File: src/rtl/gray_conv_arbiter.sv
// gray_conv_arbiter: four requesters share one binary-to-Gray converter.
// Round-robin grant, one-entry registered output with valid/ready drain.
module gray_conv_arbiter #(
    parameter int W = 4
) (
    input  logic         clk,
    input  logic         rst_n,
    input  logic [3:0]   req,
    input  logic [W-1:0] bin0,
    input  logic [W-1:0] bin1,
    input  logic [W-1:0] bin2,
    input  logic [W-1:0] bin3,
    output logic [3:0]   ack,
    output logic         out_valid,
    input  logic         out_ready,
    output logic [W-1:0] out_gray,
    output logic [1:0]   out_id,
    input  logic         cnt_clr,
    output logic [7:0]   conv_count
);

    typedef enum logic {EMPTY, FULL} state_e;

    state_e       state_q;
    logic [1:0]   ptr_q;
    logic [W-1:0] gray_q;
    logic [1:0]   id_q;
    logic [7:0]   cnt_q;

    logic         accept;
    logic         gnt_v;
    logic [1:0]   gnt_d;
    logic [1:0]   idx;
    logic [W-1:0] bin_sel;
    logic [W-1:0] gray_d;
    logic         xfer;
    logic         hs;

    // Round-robin search starting at ptr_q; first set request wins.
    always_comb begin
        gnt_v = 1'b0;
        gnt_d = ptr_q;
        idx   = ptr_q;
        for (int i = 0; i < 4; i++) begin
            idx = ptr_q + 2'(i);
            if (!gnt_v && req[idx]) begin
                gnt_v = 1'b1;
                gnt_d = idx;
            end
        end
    end

    // Operand mux for the granted requester.
    always_comb begin
        bin_sel = bin0;
        unique case (gnt_d)
            2'd0: bin_sel = bin0;
            2'd1: bin_sel = bin1;
            2'd2: bin_sel = bin2;
            2'd3: bin_sel = bin3;
            default: bin_sel = bin0;
        endcase
    end

    assign gray_d = bin_sel ^ (bin_sel >> 1);
    assign accept = (state_q == EMPTY) || out_ready;
    assign xfer   = accept && gnt_v;
    assign hs     = (state_q == FULL) && out_ready;

    // Ack is suppressed during reset so no requester sees a phantom grant.
    assign ack = (rst_n && xfer) ? (4'b0001 << gnt_d) : 4'b0000;

    // Output slot control: load on transfer, empty on drain without refill.
    always_ff @(posedge clk or negedge rst_n) begin
        if (!rst_n) begin
            state_q <= EMPTY;
            ptr_q   <= 2'd0;
            gray_q  <= '0;
            id_q    <= 2'd0;
        end else begin
            if (xfer) begin
                gray_q <= gray_d;
                id_q   <= gnt_d;
                ptr_q  <= gnt_d + 2'd1;
            end
            unique case (state_q)
                EMPTY: if (xfer) state_q <= FULL;
                FULL:  if (!xfer && out_ready) state_q <= EMPTY;
                default: state_q <= EMPTY;
            endcase
        end
    end

    // Saturating handshake counter; clear beats increment.
    always_ff @(posedge clk or negedge rst_n) begin
        if (!rst_n) begin
            cnt_q <= 8'd0;
        end else if (cnt_clr) begin
            cnt_q <= 8'd0;
        end else if (hs && cnt_q != 8'hFF) begin
            cnt_q <= cnt_q + 8'd1;
        end
    end

    assign out_valid  = (state_q == FULL);
    assign out_gray   = gray_q;
    assign out_id     = id_q;
    assign conv_count = cnt_q;

endmodule

File: config.mk
export PLATFORM = ihp-sg13g2
export DESIGN_NAME = gray_conv_arbiter
export DESIGN_NICKNAME = d
export VERILOG_FILES = /design/src/rtl/gray_conv_arbiter.sv
export SDC_FILE = /design/constraint.sdc
export NUM_CORES = 1
export LEC_CHECK = 0
export BUFFER_PORTS_ARGS = -buffer_cell sg13g2_buf_2
export CORE_MARGIN = 20
export CORE_UTILIZATION = 35
export DETAILED_ROUTE_END_ITERATION = 8
export PLACE_DENSITY_LB_ADDON = 0.08
export SLEW_MARGIN = 20
export SYNTH_ARGS = -nofsm -noshare
export SYNTH_HDL_FRONTEND = slang
export SYNTH_SLANG_ARGS = --single-unit
File: constraint.sdc
create_clock -name clk -period 1.4 [get_ports clk]
set_input_delay 0.21 -clock clk [delete_from_list [all_inputs] [get_ports clk]]
set_output_delay 0.21 -clock clk [all_outputs]
set_load 0.005 [all_outputs]
After elaboration in Yosys (flattened, before gate mapping)
Index checks and enable logic that the tools add are counted.
{"block": "word_totals", "ff_bits": 17, "in_bits": 24, "wordCells": 58}
{"block": "op_classes", "addsub": 5, "order_cmp": 4, "n_eq_ne": 4, "n_shift": 1, "mux": 22, "bitwise_logic": 2, "reduce_logical": 15}
{"operator": "two-way mux 8 bit", "n": 2}
{"operator": "one-hot mux 4 bit (4 select lines)", "n": 1}
{"operator": "< comparator 2 x 3 -> 1 bit, second input constant", "n": 4}
{"operator": "two-way mux 1 bit", "n": 10}
{"operator": "adder 8 x 1 -> 8 bit, second input constant", "n": 1}
{"operator": "binary-select mux 1 bit (select 2 bit)", "n": 4}
{"operator": "logical AND 1 bit", "n": 8}
{"operator": "!= test 8 bit, second input constant", "n": 1}
{"operator": "two-way mux 2 bit", "n": 3}
{"operator": "adder 2 x 1 -> 2 bit, second input constant", "n": 2}
{"operator": "adder 2 bit, second input constant", "n": 2}
{"operator": "== test 2 bit, second input constant", "n": 2}
{"operator": "logical NOT 1 bit", "n": 4}
{"operator": "two-way mux 4 bit", "n": 1}
{"operator": "<< shifter 1 x 2 -> 4 bit, first input constant", "n": 1}
{"operator": "bitwise XOR 4 x 3 -> 4 bit", "n": 1}
{"operator": "== test 2 x 1 -> 1 bit, second input constant", "n": 1}
{"operator": "logical NOT 2 bit", "n": 1}
{"operator": "one-hot mux 1 bit (2 select lines)", "n": 1}
{"operator": "nonzero test 2 bit", "n": 1}
{"operator": "logical OR 1 bit", "n": 1}
{"operator": "inverter 1 bit", "n": 1}

Logic depth before layout (Yosys ltp)
Gate-level depths: netlist (run 1).
{"block": "depth", "ltp_word": 17, "ltp_mapped": 8}

Worst setup path after synthesis (run 1)
No wires, ideal clock.
{"block": "synth_path", "kind": "reg-to-reg", "startpoint": "reg ptr_q[1]", "endpoint": "reg gray_q[1], in the netlist out_gray[1]", "setup_time_ns": 0.126, "t_arrival_ns": 0.949, "required_time_ns": 1.274, "path_slack_ns": 0.325, "path_stages_with_launch": 8, "period_less_slack_ns": 1.075, "cell_sequence": "dfrbpq_1 -> nor2_1 -> a221oi_1 -> a21oi_2 -> buf_8 -> mux4_1 -> nor2_2 -> nor3_2"}
{"block": "synth_via", "elab_chain_len": 15, "elab_cells_between_ends": 31}
{"element": "start: declaration", "line_no": "25", "rtl": "logic [1:0] ptr_q;"}
{"element": "start signal: assignment", "line_no": "84", "rtl": "ptr_q <= gnt_d + 2'd1;"}
{"element": "parallel branches: the longest is 15 deep, another holds adder 2 x 1 -> 2 bit"}
{"element": "end signal: assignment", "line_no": "82", "rtl": "gray_q <= gray_d;"}
{"element": "end: declaration", "line_no": "26", "rtl": "logic [W-1:0] gray_q;"}
Parallel ways; which one is timed is not known. The select of a mux whose other input is x is not followed.
A chain may end at the register's enable or synchronous reset.

Worst setup path after layout (run 1)
{"block": "layout_path", "startpoint": "reg ptr_q[1]", "endpoint": "out ack[3]"}
{"block": "layout_via", "elab_chain_len": 15, "elab_cells_between_ends": 28}
{"element": "parallel branches: the longest is 14 deep, another holds adder 2 x 1 -> 2 bit"}
{"element": "two-way mux 4 bit *", "line_no": "71", "rtl": "assign ack = (rst_n && xfer) ? (4'b0001 << gnt_d) : 4'b0000;"}
{"element": "end: declaration", "line_no": "13", "rtl": "output logic [3:0] ack,"}
Every way passes the cells marked *. The select of a mux whose other input is x is not followed.

==> results of run 1 <==
## worst max-delay path: stages, from the launching register on
cell	delay (ps)
dfrbpq_2	220
nor2b_2	110
a221oi_1	80
a21oi_2	120
buf_8	110
inv_1	60
nor3_1	110
buf_2	100
## power breakdown
| group | internal [µW] | switching [µW] |
|---|---|---|
| registers | 797 | 51.1 |
| logic | 309 | 234 |
| clock network | 137 | 115 |
| total | 1240 | 401 |
## path summary, 6_finish.rpt
path | endpoint | from | depth (start not counted)
hold / removal | conv_count[2]$_DFFE_PN0P_ | cnt_clr | 2
min in group asynchronous | out_id[1]$_DFFE_PN0P_ | rst_n | 1
hold reg to reg | out_id[1]$_DFFE_PN0P_ | out_id[1]$_DFFE_PN0P_ | 2
setup reg to reg | out_gray[2]$_DFFE_PN0P_ | ptr_q[1]$_DFFE_PN0P_ | 7
setup / recovery | ack[3] | ptr_q[1]$_DFFE_PN0P_ | 7
max in group asynchronous | conv_count[3]$_DFFE_PN0P_ | rst_n | 3
## flip-flops by register name, indices dropped and copies added, names as in the netlist
name and count:
conv_count 8, out_id 2, ptr_q 2, out_gray 4, out_valid 1
## synthesized netlist by cell type, drive strengths merged
master	count	share of area [%]
a21oi	4	2.1
a221oi	2	1.4
a22oi	1	0.53
and4	1	0.71
buf	4	3.8
dfrbpq	17	41
inv	5	1.3
mux2	6	5.4
mux4	3	5.6
nand2	17	6.1
nand2b	5	2.2
nand3	5	2.2
nor2	19	7.1
nor2b	4	1.8
nor3	9	4.7
nor4	4	2.1
o21ai	8	3.6
or2	1	0.45
xnor2	2	1.4
xor2	9	6.4
## timing repair
item / in CTS / in global routing
setup buffers: 1 / 2
endpoints found under the setup margin: 4 / 3
resized for setup: 2 / 4
pin swaps: 1 / 1
## kinds of logic (layout without fill, tap and decap cells)
| kind of cell | after synthesis | after routing | share of synthesized area (%) |
|---|---|---|---|
| mux | 9 | 9 | 10.98 |
| buf+inv | 9 | 68 | 5.089 |
| simple gates | 65 | 65 | 27.50 |
| xor+xnor | 11 | 11 | 7.857 |
| flops | 17 | 17 | 40.98 |
| compound gates | 15 | 15 | 7.588 |
## through the flow
stage          hold slack (ps)  setup WS, ps
4_1_cts                  206.6         22.20
3_5_place_dp             276.7         28.87
6_report                 210.8         86.89
2_1_floorplan            262.7         324.6
5_1_grt                  211.8       -0.4703
3_3_place_gp             272.4         84.78
## layer usage
metal	vias to the layer above	GRT usage, %	wire length, µm
Metal4	0	0	34
Metal5	-	0	0
Metal1	568	-	-
Metal3	10	7.109	1872
Metal2	455	11.66	2457
## area by class of cell
| type | count | area [µm²] | share of cell area (%) |
|---|---|---|---|
| sequential | 17 | 836.4 | 32.65 |
| timing repair buffer | 55 | 509.8 | 19.90 |
| clock buffer | 5 | 72.58 | 2.833 |
| inverter | 5 | 27.22 | 1.062 |
| clock inverter | 3 | 16.33 | 0.6374 |
| multi-input combinational | 100 | 1100 | 42.92 |
==> run metrics, run 1 <==
Buffers on Ports=42; Critical Path RT=1190 ps; yosys warns=1; HP Class=in -> reg; Min Clock Period, post-route=approximately 1300 ps; Synth Instances=126; TritonCTS clock tree=done; most common cell after layout, fill and taps aside=buf_2; final std cells w/o fill=~190; Setup crit end kind=output pin; CP Launch Type=flip-flop; synthesized cell area=a little over 0.002 mm²; DRC viols=0; Max-Cap Viols=0; Worst R2R Setup Slack=190 ps; hpwl dp=3607 µm; Tightest Pin Transition=about 330 ps; initial antenna violation count=0; gr ovfl total=0; # Taps=0; Clock Root Buffer=buf_4; Data arrival, critical path=1100 ps; sequential element share of the synthesized area=roughly two fifths; Total Wirelength=between 4000 and 5000 µm; Layout Nets=roughly 210; placer congestion estimate=around 0.53; Cell variety after synth=24; max-fanout violation count=0; area of the core=roughly 0.0054 mm²; num rows=19; antenna cells=0; Setup TNS Final=0 ps; Max FO, Critical Path=7; vias in the first global route=1113; Max IR drop VDD=roughly 4.8 mV; Filler Cell Count=359; Die Y=116.2 µm; Core Util, Final=47.04%; Max-slew headroom=86.83%; pwr dens=641.8 mW/mm²; first-pass GRT wire length=6739 µm; status=complete, no violations; hold buffer count at cts=0; crit path kind=reg -> out; Final Max Tran Viols=0; # H-tree levels=2; die width=116.2 µm; setup violators final=0; Syn Nets=150; fin crit share=93.79%; maximum clock rate=around 0.76 GHz; die area=0.01350 mm²; layout cell share with drive strength beyond 1=31.35%; largest net degree at the start of global routing=9; Reg clk slew, reported paths=~40 ps; Clock Skew=2.130 ps; Design Power=between 1500 and 2000 µW; commonest cells after routing, fill and taps aside=43 x buf_2, 17 x nor2_1, 17 x nand2_1, 15 x dfrbpq_1, 10 x buf_1; post-route ant nets=0; Clock Sinks=17; post-route cell area=0.002562 mm²; DP Area=roughly 0.0024 mm²; Pre-antenna DRT Iters=4; Area Growth Syn to Fin=26.07%; syn_area_per_cell=16.13 µm²; insertion delay to the later sink of the worst-skew pair=180 ps; Placed Instances=about 170; GRT Util Overall=4.551%; FF+latch count, synth=17; vias per cell=between 5 and 6; I/O Pins=43; Leak=0.1883 µW; Iter 0 DRT Violations=35; CTS Buffer Depth=2; total CTS buffers=5; Initial Utilization=around 37%; Final Hold Viols=0; DR vias=1033; WL per Instance=23.59 µm
No activity file was read; power rests on OpenSTA's default activity.
==> inputs of run 2 (changes only) <==
Settings changed: MAX_ROUTING_LAYER from default to Metal4.
==> run metrics, run 2 (synthesis results as in run 1) <==
status=complete, no violations; Max FO, Critical Path=7; hpwl dp=3607 µm; area of the core=approximately 0.0054 mm²; Final Max Tran Viols=0; num rows=19; Tightest Pin Transition=329.8 ps; GRT Util Overall=about 6.3%; Critical Path RT=roughly 1200 ps; Buffers on Ports=42; WP buf/inv=3; CP Launch Type=flip-flop; Placed Instances=174; maximum clock rate=0.7593 GHz; Final Hold Viols=0; TritonCTS clock tree=done; final std cells w/o fill=185; DR vias=1048; Design Power=1644 µW; die area=0.01350 mm²; Filler Cell Count=359; insertion delay to the later sink of the worst-skew pair=180 ps; vias per cell=5.665; crit path kind=reg -> out; Max-slew headroom=between 80 and 90%; fin crit share=94.07%; Largest register FFs=8; Iter 0 DRT Violations=37; Leak=0.1883 µW; Core Util, Final=a little under half; I/O Pins=43; WL per Instance=approximately 24 µm; Clock Sinks=17; Layout Nets=208; vias in the first global route=1128; Die Y=116.2 µm; Total Wirelength=4375 µm; Initial Utilization=37.31%; Max IR drop VDD=4.788 mV; Reg clk slew, reported paths=40 ps; CTS Buffer Depth=2; die width=116.2 µm; hold buffer count at cts=0; initial antenna violation count=0; gr ovfl total=0; Routed Metal2 length=between 2000 and 2500 µm; Area Growth Syn to Fin=26.07%; Slowest cell on crit path=dfrbpq_2; layout cell share with drive strength beyond 1=31.35%; # Taps=0; HP Class=in -> reg; pwr dens=around 640 mW/mm²; first-pass GRT wire length=6753 µm; Clock Skew=~2.2 ps; post-route ant nets=0; largest net degree at the start of global routing=9; # H-tree levels=2; Min Clock Period, post-route=around 1300 ps; total CTS buffers=5; CP cell instances=nor2b_2, a221oi_1, a21oi_2, buf_8, inv_1, nor3_1, buf_2; antenna cells=0; Multi-input gate area=0.001100 mm²; Metal4 WL=69 µm; Pre-antenna DRT Iters=4; CP top delay family=buffers and inverters; Data arrival, critical path=1110 ps; most common cell after layout, fill and taps aside=buf_2; Max-Cap Viols=0; DRC viols=0; CP max stage delay=around 220 ps; max-fanout violation count=0; FF/Latch Area=approximately 840 µm²; Metal3 wire length=around 1900 µm; hold slack=209.5 ps; commonest cells after routing, fill and taps aside=43 x buf_2, 17 x nor2_1, 17 x nand2_1, 15 x dfrbpq_1, 10 x buf_1; Setup crit end kind=output pin; placer congestion estimate=0.6589; setup violators final=0; Clock Root Buffer=buf_4
==> run 2: cell counts in the layout (fill, tap and decap cells not counted) <==
No cell type changed its count.
==> run 2: per-stage QoR <==
stage / setup slack, ps / setup TNS, ps / area (µm²)
after detailed placement: 28.87 / 0 / 2428
after global placement: 84.78 / 0 / 2428
after floorplan: 324.6 / 0 / 2032
after CTS: 22.20 / 0 / 2527
final: 82.98 / 0 / 2562
after global routing: -0.4712 / -0.4712 / 2562
==> run 2: final cells by class <==
class,count,area share (%)
Sequential cell,17,32.65
Inverter,5,1.062
Clock inverter,3,0.6374
Timing Repair Buffer,55,19.90
Multi-Input combinational cell,100,42.92
Clock buffer,5,2.833
==> run 2: worst paths after layout <==
kind                                       startpoint                         to  slack [ps]  cells past startpoint
worst max-delay path             ptr_q[1]$_DFFE_PN0P_                     ack[3]          80                      7
worst min-delay path                          cnt_clr  conv_count[2]$_DFFE_PN0P_         210                      2
worst max register to register   ptr_q[1]$_DFFE_PN0P_    out_gray[2]$_DFFE_PN0P_         190                      7
worst min register to register  out_id[1]$_DFFE_PN0P_      out_id[1]$_DFFE_PN0P_         290                      2
max in group asynchronous                       rst_n  conv_count[0]$_DFFE_PN0P_         670                      3
min in group asynchronous                       rst_n      out_id[1]$_DFFE_PN0P_         250                      1
==> run 2: repair_timing <==
action | in CTS | in global routing
pin swaps | 1 | 1
resized for setup | 2 | 4
endpoints found under the setup margin | 4 | 3
setup buffers | 1 | 2
==> run 2: metal layers <==
| metal | track usage [%] | part of all wire [%] |
|---|---|---|
| Metal2 | 11.66 | 55 |
| Metal3 | 7.109 | 43 |
| Metal4 | 0 | 1.6 |
| Metal5 | - | 0 |
==> run 2: power breakdown <==
group	switching (µW)	internal (µW)
Clock	115	137
Combinational	233	309
Sequential	51.9	797
==> run 2: worst reg2reg max path: stages, from the launching register on <==
cell	delay [ps]
dfrbpq_2	220
nor2b_2	120
a221oi_1	80
a21oi_2	120
buf_1	190
mux4_1	280
nor2_2	60
nor3_2	40
